**config.mk**
```make
export PLATFORM = asap7
export DESIGN_NAME = alu_rr_arbiter
export DESIGN_NICKNAME = d
export VERILOG_FILES = /design/src/rtl/alu_rr_pkg.sv /design/src/rtl/alu_rr_datapath.sv /design/src/rtl/alu_rr_arbiter.sv
export SDC_FILE = /design/constraint.sdc
export NUM_CORES = 1
export LEC_CHECK = 0
export BUFFER_PORTS_ARGS = -buffer_cell BUFx2_ASAP7_75t_R
export CORE_MARGIN = 0.75
export CORE_UTILIZATION = 51
export CORNER = TC
export CTS_BUF_LIST = BUFx4_ASAP7_75t_R BUFx8_ASAP7_75t_R
export CTS_CLUSTER_SIZE = 16
export DETAILED_ROUTE_END_ITERATION = 10
export GPL_TIMING_DRIVEN = 0
export PLACE_DENSITY = 0.84
export SYNTH_ARGS = -nofsm -noshare
export SYNTH_HDL_FRONTEND = slang
export SYNTH_SLANG_ARGS = --single-unit
```
**constraint.sdc**
```tcl
# times in ps, capacitances in fF
create_clock -name clk -period 320 [get_ports clk]
set_clock_uncertainty 10 [all_clocks]
set_input_delay 16 -clock clk [delete_from_list [all_inputs] [get_ports clk]]
set_output_delay 16 -clock clk [all_outputs]
set_load 10 [all_outputs]
```
**src/rtl/alu_rr_pkg.sv**
```systemverilog
// Shared opcode constants and FSM encoding for the round-robin ALU arbiter.
package alu_rr_pkg;

    localparam logic [1:0] OP_AND  = 2'b00;
    localparam logic [1:0] OP_ADD  = 2'b01;
    localparam logic [1:0] OP_SUB  = 2'b10;
    localparam logic [1:0] OP_XORB = 2'b11;

    typedef enum logic {
        IDLE = 1'b0,
        EXEC = 1'b1
    } state_t;

endpackage

```
**src/rtl/alu_rr_datapath.sv**
```systemverilog
// Purely combinational 4-bit function block: bypass A, bypass B, AND, ADD, SUB, XOR-reduce of B.
module alu_rr_datapath
    import alu_rr_pkg::*;
(
    input  logic [3:0] a_i,
    input  logic [3:0] b_i,
    input  logic       cin_i,
    input  logic [1:0] opcode_i,
    input  logic       pass_a_i,
    input  logic       pass_b_i,
    output logic [3:0] res_o,
    output logic       cout_o
);

    logic [4:0] wide;

    always_comb begin
        wide = 5'd0;
        if (pass_a_i) begin
            wide = {1'b0, a_i};
        end else if (pass_b_i) begin
            wide = {1'b0, b_i};
        end else begin
            case (opcode_i)
                OP_ADD:  wide = {1'b0, a_i} + {1'b0, b_i} + {4'b0000, cin_i};
                // 5-bit difference: the top bit is the borrow, cin plays no part
                OP_SUB:  wide = {1'b0, a_i} - {1'b0, b_i};
                OP_XORB: wide = {4'b0000, ^b_i};
                default: wide = {1'b0, a_i & b_i};
            endcase
        end
    end

    assign res_o  = wide[3:0];
    assign cout_o = wide[4];

endmodule

```
**src/rtl/alu_rr_arbiter.sv**
```systemverilog
// Two-requester round-robin front end for a shared 4-bit ALU; grant one cycle after request, result one cycle after grant.
// Optional per-requester saturating grant counters when ALU_RR_ARBITER_STATS_EN is defined.
module alu_rr_arbiter
    import alu_rr_pkg::*;
(
    input  logic       clk,
    input  logic       rst_n,
    input  logic       req0,
    input  logic       req1,
    input  logic [3:0] a0,
    input  logic [3:0] b0,
    input  logic [3:0] a1,
    input  logic [3:0] b1,
    input  logic       cin0,
    input  logic       cin1,
    input  logic [1:0] opcode0,
    input  logic [1:0] opcode1,
    input  logic       pass_a0,
    input  logic       pass_b0,
    input  logic       pass_a1,
    input  logic       pass_b1,
    output logic       gnt0,
    output logic       gnt1,
    output logic       rsp_valid,
    output logic       rsp_id,
    output logic [3:0] out,
    output logic       cout
`ifdef ALU_RR_ARBITER_STATS_EN
    ,
    output logic [7:0] gcnt0,
    output logic [7:0] gcnt1
`endif
);

    state_t     state_q;
    logic       last_id_q, id_q;
    logic       gnt0_q, gnt1_q, rsp_valid_q, rsp_id_q, cout_q;
    logic [3:0] out_q, a_q, b_q;
    logic       cin_q, pass_a_q, pass_b_q;
    logic [1:0] opcode_q;

    logic       grant_fire, win_id;
    logic [3:0] alu_res;
    logic       alu_cout;

    // On contention the requester that did not win last time takes the slot
    assign win_id     = (req0 && req1) ? ~last_id_q : req1;
    assign grant_fire = (state_q == IDLE) && (req0 || req1);

    always_ff @(posedge clk) begin
        if (!rst_n) begin
            state_q     <= IDLE;
            last_id_q   <= 1'b1;
            id_q        <= 1'b0;
            gnt0_q      <= 1'b0;
            gnt1_q      <= 1'b0;
            rsp_valid_q <= 1'b0;
            rsp_id_q    <= 1'b0;
            out_q       <= 4'd0;
            cout_q      <= 1'b0;
            a_q         <= 4'd0;
            b_q         <= 4'd0;
            cin_q       <= 1'b0;
            opcode_q    <= 2'd0;
            pass_a_q    <= 1'b0;
            pass_b_q    <= 1'b0;
        end else begin
            rsp_valid_q <= 1'b0;
            case (state_q)
                IDLE: begin
                    if (grant_fire) begin
                        a_q       <= win_id ? a1 : a0;
                        b_q       <= win_id ? b1 : b0;
                        cin_q     <= win_id ? cin1 : cin0;
                        opcode_q  <= win_id ? opcode1 : opcode0;
                        pass_a_q  <= win_id ? pass_a1 : pass_a0;
                        pass_b_q  <= win_id ? pass_b1 : pass_b0;
                        gnt0_q    <= ~win_id;
                        gnt1_q    <= win_id;
                        id_q      <= win_id;
                        last_id_q <= win_id;
                        state_q   <= EXEC;
                    end
                end
                default: begin
                    out_q       <= alu_res;
                    cout_q      <= alu_cout;
                    rsp_valid_q <= 1'b1;
                    rsp_id_q    <= id_q;
                    gnt0_q      <= 1'b0;
                    gnt1_q      <= 1'b0;
                    state_q     <= IDLE;
                end
            endcase
        end
    end

    alu_rr_datapath u_datapath (
        .a_i      (a_q),
        .b_i      (b_q),
        .cin_i    (cin_q),
        .opcode_i (opcode_q),
        .pass_a_i (pass_a_q),
        .pass_b_i (pass_b_q),
        .res_o    (alu_res),
        .cout_o   (alu_cout)
    );

    assign gnt0      = gnt0_q;
    assign gnt1      = gnt1_q;
    assign rsp_valid = rsp_valid_q;
    assign rsp_id    = rsp_id_q;
    assign out       = out_q;
    assign cout      = cout_q;

`ifdef ALU_RR_ARBITER_STATS_EN
    logic [7:0] gcnt0_q, gcnt1_q, gcnt0_d, gcnt1_d;

    always_comb begin
        gcnt0_d = gcnt0_q;
        gcnt1_d = gcnt1_q;
        if (grant_fire && !win_id && gcnt0_q != 8'hFF) gcnt0_d = gcnt0_q + 8'd1;
        if (grant_fire &&  win_id && gcnt1_q != 8'hFF) gcnt1_d = gcnt1_q + 8'd1;
    end

    always_ff @(posedge clk) begin
        if (!rst_n) begin
            gcnt0_q <= 8'd0;
            gcnt1_q <= 8'd0;
        end else begin
            gcnt0_q <= gcnt0_d;
            gcnt1_q <= gcnt1_d;
        end
    end

    assign gcnt0 = gcnt0_q;
    assign gcnt1 = gcnt1_q;
`endif

endmodule

```
==> results.yml, run 1 <==
cells_and_area:
  num-fill-cells: 192
  multiInputGateArea_um2: 13.4
  area_growth_syn_to_layout_pct: 31.7
  seq_area_um2: 7.29
  final_net_count: 296
  drive_above_1_share_pct: 53.3
  antennaDiodeCount: 0
timing:
  period_minus_slack_ps: 314
  tightest_slew_ps: 67.8
  slew_viol_final: 0
  max_freq_ghz: 3.18
  setup_violations: 0
  hold_slack_ps: 2.52
  relSlewSlack_pct: 78.8
  rsz0062_at_grt: "true"
  fin_crit_sh_pct: 98.1
  setup_ws_ps: 5.95
  finalHoldViolCount: 0
route:
  drcViolationCount: 0
  wl_m2_um: 180
  first_iter_violations: 36
  dr_wl_m3_um: 237
  drtAntennaViolNets: 0
  post_drt_wl_per_cell_um: 1.49
  drt_pass1_iterations: 3
  vias: 1902
  dr_wl_m4_um: 32
  vias_per_cell: 6.16
  drt_wl_total_um: 460
logic_synthesis:
  synth-simple-area-share_pct: 16.5
  synth_fp_nets: 218
  synth_comb_area_leader: "compound AO/OA/AOI/OAI gates"
  synth_cells: 184
  yosysUniqueCellTypes: 29
  synth_area_per_cell_um2: 0.124
  synth_seq_cells: 25
  synth-xor-area-share_pct: 2.88
  synthAdderAreaFrac_pct: 4.74
  synth_compound_area_share_pct: 34.6
  ys_seq_area_share_pct: 32.0
  syn_area_um2: 22.8
  yosys_warnings: 1
global_routing:
  grt_pass1_vias: 1909
  grt_max_degree: 16
  grt_pass1_wl_um: 791
  grt_util_all_layers_pct: 9.08
  overflow: 0
floorplanning:
  die_area_um2: 66.9
  die_w_um: 8.18
  core_um2: 43.0
  io-pin-count: 39
  die_y_um: 8.18
  num_rows: 24
  initial_core_util_pct: 52.9
clock_tree:
  clock-root-buffer: "BUFx4"
  clock-sinks: 25
  h-tree-depth: 1
  clock_path_buffers: 2
  cts_tree: "done"
  numCtsBuffers: 3
  clkTransAtPathRegs_ps: 28
  clock_latency_ps: 55
worst_setup_path:
  criticalPathCategory: "register to register"
  cp_max_fo: 4
  critPathLaunchType: "register"
  crit_path_end_kind: "register"
  required_ps: 356
  worstPathArrival_ps: 350
power_and_ir_drop:
  p_leak_uw: 0.0263
  power.density_nw_per_um2: 8100
  power.total_uw: 243
  vdd_drop_max_v: 0.00265
place:
  dp_slack_ps: -13.2
  gp_congestion: 0.489
  dp_hpwl_um: 328
  port_buffers: 37
hold_path:
  hp-class: "primary input to register"
status:
  status: "finished, final reports clean"
job:
  maxCapViolCount: 0
metrics by stage:
| stage | std cells | setup TNS (ps) | utilization, % | area, um^2 |
|---|---|---|---|---|
| floorplan | 184 | 0 | - | 22.8 |
| global placement | 269 | -11.0 | 62.5 | 26.9 |
| detailed placement | 269 | -13.2 | 62.5 | 26.9 |
| CTS | 307 | 0 | 69.2 | 29.8 |
| global route | 309 | -8.24 | 69.7 | 30.0 |
| finish | 309 | 0 | 69.7 | 30.0 |
power breakdown:
group          switching (uW)  leakage (uW)  internal (uW)
registers                7.50       0.00560            101
clock network            30.1      0.000460           18.7
logic                    42.3        0.0202           43.2
total                    80.0        0.0263            163
cell type report:
type / count / share of cell area, %
Buffer: 9 / 2.43
Clock buffer: 3 / 1.02
Clock inverter: 1 / 0.292
Inverter: 31 / 4.76
Multi-Input combinational cell: 119 / 44.6
Sequential cell: 25 / 24.3
Tap cell: 48 / 4.67
Timing Repair Buffer: 73 / 17.9
final timing paths:
check,start,to,slack (ps),cells after the start
hold reg to reg,out[1]$_SDFFE_PN0P_,out[1]$_SDFFE_PN0P_,53,2
hold / removal,rst_n,last_id_q$_SDFFE_PN1P_,3,4
setup / recovery,b_q[0]$_SDFFE_PN0P_,out[3]$_SDFFE_PN0P_,6,9
setup reg to reg,b_q[0]$_SDFFE_PN0P_,out[3]$_SDFFE_PN0P_,6,9
placed cells by master, fill, tap and decap left out, types with 4 or more instances in the layout:
cell | synthesis | layout
BUFx2 | 8 | 77
INVx1 | 29 | 26
DFFHQNx1 | 25 | 25
OA21x2 | 22 | 22
NOR2x1 | 16 | 16
AO22x1 | 15 | 15
OA211x2 | 13 | 13
AND3x1 | 8 | 8
AND2x2 | 6 | 6
OR3x1 | 6 | 6
INVx2 | 2 | 5
NAND2x1 | 4 | 4
AO32x1 | 4 | 4
AO21x1 | 4 | 4
FAx1 | 4 | 4
BUFx3 | 0 | 4
routing by layer:
| layer | GRT usage, % | up-vias | part of all wire [%] |
|---|---|---|---|
| M7 | 0 | - | 0 |
| M5 | 2.29 | 0 | 2.0 |
| M3 | 19.5 | 100 | 52 |
| M4 | 2.48 | 16 | 7.0 |
| M1 | - | 784 | - |
| M6 | 0 | 0 | 0 |
| M2 | 19.4 | 1002 | 39 |
cells in the mapped netlist:
cell type	number	area [um^2]
OR4x1	1	0.102
OA211x2	13	1.52
AO21x1	4	0.350
OR3x1	6	0.525
XOR2x2	2	0.321
BUFx6f	1	0.146
AO221x1	1	0.146
INVx1	29	1.27
AOI211x1	1	0.175
AOI22x1	1	0.146
AO22x1	15	1.97
AO211x2	1	0.233
AND3x1	8	0.700
NOR2x1	16	1.40
MAJx2	2	0.262
AOI21x1	1	0.117
AO221x2	1	0.160
INVx2	2	0.117
NAND2x1	4	0.350
AND2x2	6	0.525
XNOR2x1	1	0.175
AO32x1	4	0.467
NOR3x1	1	0.160
FAx1	4	0.816
OA21x2	22	2.25
DFFHQNx1	25	7.29
OAI21x1	3	0.350
BUFx2	8	0.583
XNOR2x2	1	0.160
critical path, stage by stage (launching register included):
cell      delay [ps]
DFFHQNx1          62
INVx2             20
FAx1              26
MAJx2             34
MAJx2             29
INVx2             10
FAx1              45
OAI21x1           16
AO221x1           26
OA211x2           26
flip-flops by register name, indices dropped and copies added, names as in the netlist:
register / count
a_q: 4
b_q: 4
out: 4
opcode_q: 2
cin_q: 1
cout: 1
gnt0: 1
gnt1: 1
id_q: 1
last_id_q: 1
pass_a_q: 1
pass_b_q: 1
rsp_id: 1
rsp_valid: 1
state_q: 1
what timing repair did:
| item | 4_1_cts | 5_1_grt |
|---|---|---|
| setup buffers | 2 | 2 |
| gates cloned | 0 | 0 |
| resized for setup | 0 | 2 |
| endpoints found under the hold margin | 19 | 0 |
| pin swaps | 0 | 1 |
| endpoints found under the setup margin | 1 | 1 |
| hold buffers | 32 | 0 |
cells by family (layout without fill, tap and decap cells):
kind of cell               Yosys count  count (layout)
AOI/OAI and AO/OA                   67              67
xor gates and xnor gates             4               4
DFF                                 25              25
and+or+nand+nor                     42              42
adders and majority gates            6               6
buffers and inverters               40             117
Power figures use the tool's default switching activity.
==> run 2, diff against run 1 <==
--- a/config.mk
+++ b/config.mk
@@ -14,6 +14,7 @@
 export DETAILED_ROUTE_END_ITERATION = 10
 export GPL_TIMING_DRIVEN = 0
 export PLACE_DENSITY = 0.84
+export REMOVE_ABC_BUFFERS = 1
 export SYNTH_ARGS = -nofsm -noshare
 export SYNTH_HDL_FRONTEND = slang
 export SYNTH_SLANG_ARGS = --single-unit
==> run 2 against run 1 <==
Compared with the run above: count of clock-buffer cells in the layout grew 1; flip-flop and latch count unchanged; worst setup slack lost 3.4 ps; maximum frequency down 1.1%; power increased by 0.76%; sequential share of layout area shrank 0.25 points; non-clock buffer count is 5 higher; die area is the same; routed wire length decreased by 6.3%; sequential power barely moved; first-iteration DRC count down 5.6%; largest power group unchanged; highest routed layer unchanged.
==> results.yml, run 2 (synthesis gave the netlist of run 1 again) <==
power_and_ir_drop:
  vdd_drop_max_v: 0.00209
  power.density_nw_per_um2: 8080
  p_leak_uw: 0.0267
place:
  placed_cell_area_um2: 26.2
  dp_hpwl_um: 304
  gp_congestion: 0.497
  port_buffers: 38
cells_and_area:
  final_cell_mix: "BUFx2 (82), INVx1 (27), DFFHQNx1 (25), OA21x2 (22), NOR2x1 (16)"
  num-fill-cells: 212
  seq_area_um2: 7.29
  final_net_count: 301
  final_common_cell: "BUFx2"
  antennaDiodeCount: 0
  area_growth_syn_to_layout_pct: 33.0
  final_area_um2: 30.3
  drive_above_1_share_pct: 53.8
  multiInputGateArea_um2: 13.4
timing:
  hold_slack_ps: 13.8
  setup_violations: 0
  slew_viol_final: 0
  rsz0062_at_grt: "true"
  relSlewSlack_pct: 65.8
  tightest_slew_ps: 109
  fin_setup_tns_ps: 0
  finalHoldViolCount: 0
  period_minus_slack_ps: 317
  max_freq_ghz: 3.15
  fin_crit_sh_pct: 99.2
worst_setup_path:
  cp_max_fo: 2
  required_ps: 353
  crit_path_end_kind: "register"
  criticalPathCategory: "register to register"
  critPathLaunchType: "register"
  path_buf_inv: 2
  worstPathCellList: "INVx2, FAx1, MAJx2, MAJx2, INVx2, FAx1, OAI21x1, AO221x1, OA211x2"
  worstPathArrival_ps: 351
  cp_top_family: "adder cells"
  cpPeakStageDelay_ps: 62
  critical_path.slowest_cell: "DFFHQNx1"
floorplanning:
  io-pin-count: 39
  core_um2: 43.0
  die_y_um: 8.18
  initial_core_util_pct: 52.9
  die_area_um2: 66.9
  die_w_um: 8.18
  num_rows: 24
clock_tree:
  h-tree-depth: 1
  clock_latency_ps: 54
  cts_tree: "done"
  numCtsBuffers: 3
  clkTransAtPathRegs_ps: 26
  clock-sinks: 25
  clock_path_buffers: 2
  clock-root-buffer: "BUFx4"
global_routing:
  grt_max_degree: 20
  grt_pass1_wl_um: 742
  grt_util_all_layers_pct: 8.40
  overflow: 0
  grt_pass1_vias: 1854
status:
  status: "finished, final reports clean"
route:
  vias: 1947
  vias_per_cell: 6.20
  drtAntennaViolNets: 0
  post_drt_wl_per_cell_um: 1.37
  drt_wl_total_um: 431
  drcViolationCount: 0
  drt_pass1_iterations: 2
  first_iter_violations: 34
hold_path:
  hp-class: "primary input to register"
job:
  maxCapViolCount: 0
[run 2: cell types whose count changed in the layout (fill, tap and decap cells not counted), sizes merged]
cell  previous run  this run
INV             32        31
BUF             85        91
[run 2: final timing paths]
check                 startpoint                  end  slack, ps  cells past startpoint
max          a_q[0]$_SDFFE_PN0P_  out[3]$_SDFFE_PN0P_          3                      9
min                        rst_n    id_q$_SDFFE_PN0P_         14                      3
max reg2reg  a_q[0]$_SDFFE_PN0P_  out[3]$_SDFFE_PN0P_          3                      9
min reg2reg  out[1]$_SDFFE_PN0P_  out[1]$_SDFFE_PN0P_         54                      2
[run 2: repair_timing]
action                                 in CTS  in global routing
pin swaps                                   3                  1
setup endpoints to repair                   1                  1
gates resized for setup                     2                  0
endpoints found under the hold margin      15                  0
hold buffers                               44                  0
setup buffers                               4                  1
[run 2: worst min-delay path: stages]
cell    delay (ps)
BUFx2           15
BUFx2           34
OA21x2          26
[run 2: through the flow]
step	utilization (%)	power, uW	std cells	setup slack [ps]
after floorplan	-	169	175	-5.88
after CTS	70.2	244	313	1.47
after detailed placement	60.9	183	261	-28.0
after global routing	70.4	253	314	-6.48
final	70.4	245	314	2.52
after global placement	60.9	183	261	-18.8
[run 2: cell type report]
type                            count  area share [%]
Timing Repair Buffer               87            21.2
Multi-Input combinational cell    119            44.1
Clock buffer                        4            1.35
Tap cell                           48            4.62
Sequential cell                    25            24.1
Inverter                           31            4.67
[run 2: power by group]
part           internal (uW)  leakage [uW]  switching [uW]  total (uW)
Clock                   22.6      0.000477            27.7        50.4
Sequential               101       0.00560            9.47         111
Combinational           44.1        0.0207            39.6        83.8
[run 2: metal layers]
metal  routed length (um)  GRT usage [%]  vias to the layer above
M1                      -              -                      795
M2                    163           18.2                     1034
M3                    217           17.4                      103
M4                     37           2.17                       15
M5                     12           2.94                        0
M6                      0              0                        0
M7                      0              0                        -
==> run 3, diff against run 2 <==
--- a/config.mk
+++ b/config.mk
@@ -5,7 +5,7 @@
 export SDC_FILE = /design/constraint.sdc
 export NUM_CORES = 1
 export LEC_CHECK = 0
-export BUFFER_PORTS_ARGS = -buffer_cell BUFx2_ASAP7_75t_R
+export BUFFER_PORTS_ARGS = -buffer_cell BUFx3_ASAP7_75t_R
 export CORE_MARGIN = 0.75
 export CORE_UTILIZATION = 51
 export CORNER = TC
==> run 3 against run 2 <==
Compared with the run above: via count is 3.4% lower; sequential share of layout area rose by 0.33 points; largest power group unchanged; first-iteration DRC count is 2.9% higher; sequential power hardly changed; critical path depth unchanged; maximum frequency shrank 0.44%.
==> results.yml, run 3 (synthesis gave the netlist of run 1 again) <==
route:
  drt_pass1_iterations: 4
  drtAntennaViolNets: 0
  post_drt_wl_per_cell_um: 1.45
  vias_per_cell: 6.25
  first_iter_violations: 35
  drcViolationCount: 0
  drt_wl_total_um: 436
  vias: 1881
cells_and_area:
  area_growth_syn_to_layout_pct: 31.2
  antennaDiodeCount: 0
  drive_above_1_share_pct: 51.8
  final_net_count: 288
  utilization_pct: 69.4
  final_common_cell: "BUFx3"
  num-fill-cells: 222
  final_cell_mix: "BUFx3 (44), BUFx2 (30), INVx1 (26), DFFHQNx1 (25), OA21x2 (22)"
floorplanning:
  num_rows: 24
  die_w_um: 8.18
  die_area_um2: 66.9
  io-pin-count: 39
  initial_core_util_pct: 52.9
  core_um2: 43.0
  die_y_um: 8.18
place:
  dp_hpwl_um: 314
  dp_slack_ps: -25.8
  port_buffers: 38
  gp_congestion: 0.499
worst_setup_path:
  critical_path.slowest_cell: "DFFHQNx1"
  worstPathCellList: "INVx2, FAx1, MAJx2, MAJx2, INVx2, FAx1, OAI21x1, AO221x1, OA211x2"
  worstPathArrival_ps: 353
  crit_path_end_kind: "register"
  cpPeakStageDelay_ps: 62
  cp_max_fo: 2
  criticalPathCategory: "register to register"
  critPathLaunchType: "register"
  required_ps: 354
global_routing:
  grt_util_all_layers_pct: 8.54
  overflow: 0
  grt_max_degree: 20
  grt_pass1_wl_um: 734
  grt_pass1_vias: 1828
job:
  maxCapViolCount: 0
timing:
  period_minus_slack_ps: 319
  fin_crit_sh_pct: 99.6
  rsz0062_at_grt: "true"
  setup_violations: 0
  relSlewSlack_pct: 65.2
  tightest_slew_ps: 111
  finalHoldViolCount: 0
  max_freq_ghz: 3.14
  setup_ws_ps: 1.12
  slew_viol_final: 0
power_and_ir_drop:
  power.density_nw_per_um2: 8050
  vdd_drop_max_v: 0.00222
  p_leak_uw: 0.0270
status:
  status: "finished, final reports clean"
clock_tree:
  clock_latency_ps: 55
  clock-root-buffer: "BUFx4"
  numCtsBuffers: 3
  clock-sinks: 25
  clkTransAtPathRegs_ps: 28
  cts_tree: "done"
  clock_path_buffers: 2
  h-tree-depth: 1
hold_path:
  hp-class: "primary input to register"
-- run 3: changes by cell type in the layout (fill, tap and decap cells not counted), sizes merged --
| cell | previous run | this run |
|---|---|---|
| INV | 31 | 32 |
| BUF | 91 | 77 |
-- run 3: repair_timing --
action                                  4_1_cts  5_1_grt
setup buffers                                 5        1
pin swaps                                     3        0
hold endpoints to repair                     17        0
gates resized for setup                       2        1
hold buffers                                 30        0
endpoints found under the setup margin        1        2
-- run 3: per-layer routing --
layer / share of wire (%) / wire length, um / up-vias / track usage [%]
M2: 38 / 165 / 994 / 17.3
M6: 0 / 0 / 0 / 0
M3: 50 / 217 / 101 / 18.0
M4: 8.5 / 37 / 17 / 2.60
M1: - / - / 769 / -
M7: 0 / 0 / - / 0
M5: 3.4 / 15 / 0 / 3.53
-- run 3: metrics by stage --
stage | hold WS (ps) | setup TNS (ps) | instance area, um^2 | power, uW | cells
5_1_grt | 1.54 | -9.20 | 29.9 | 248 | 301
6_report | 1.50 | 0 | 29.9 | 241 | 301
2_1_floorplan | 9.09 | -5.88 | 22.0 | 169 | 175
3_3_place_gp | 34.2 | -18.7 | 26.8 | 185 | 261
3_5_place_dp | 34.5 | -25.8 | 26.8 | 186 | 261
4_1_cts | 0.676 | 0 | 29.8 | 240 | 300
-- run 3: worst paths after layout --
kind | depth (start not counted) | end | from | slack [ps]
max | 9 | out[3]$_SDFFE_PN0P_ | b_q[0]$_SDFFE_PN0P_ | 1
min | 3 | b_q[3]$_SDFFE_PN0P_ | rst_n | 2
max reg2reg | 9 | out[3]$_SDFFE_PN0P_ | b_q[0]$_SDFFE_PN0P_ | 1
min reg2reg | 2 | out[1]$_SDFFE_PN0P_ | out[1]$_SDFFE_PN0P_ | 55
-- run 3: power by group --
part	leakage, uW	switching (uW)	internal, uW
clock	0.000409	28.6	18.0
combinational	0.0210	39.3	44.0
sequential	0.00560	9.55	101
total	0.0270	77.4	163
-- run 3: area by class of cell --
class / instances / area (um^2) / area share, %
Multi-Input combinational cell: 119 / 13.4 / 44.7
Sequential cell: 25 / 7.29 / 24.4
Timing Repair Buffer: 74 / 6.04 / 20.2
Inverter: 31 / 1.43 / 4.78
Tap cell: 48 / 1.40 / 4.68
Clock buffer: 3 / 0.306 / 1.02
Clock inverter: 1 / 0.0583 / 0.195
-- run 3: worst max-delay path: cells and delay by family (launching register included) --
kind / cells / cell delay, ps
DFF: 1 / 62
adders and majority gates: 4 / 134
AOI/OAI and AO/OA: 3 / 73
buffers and inverters: 2 / 28
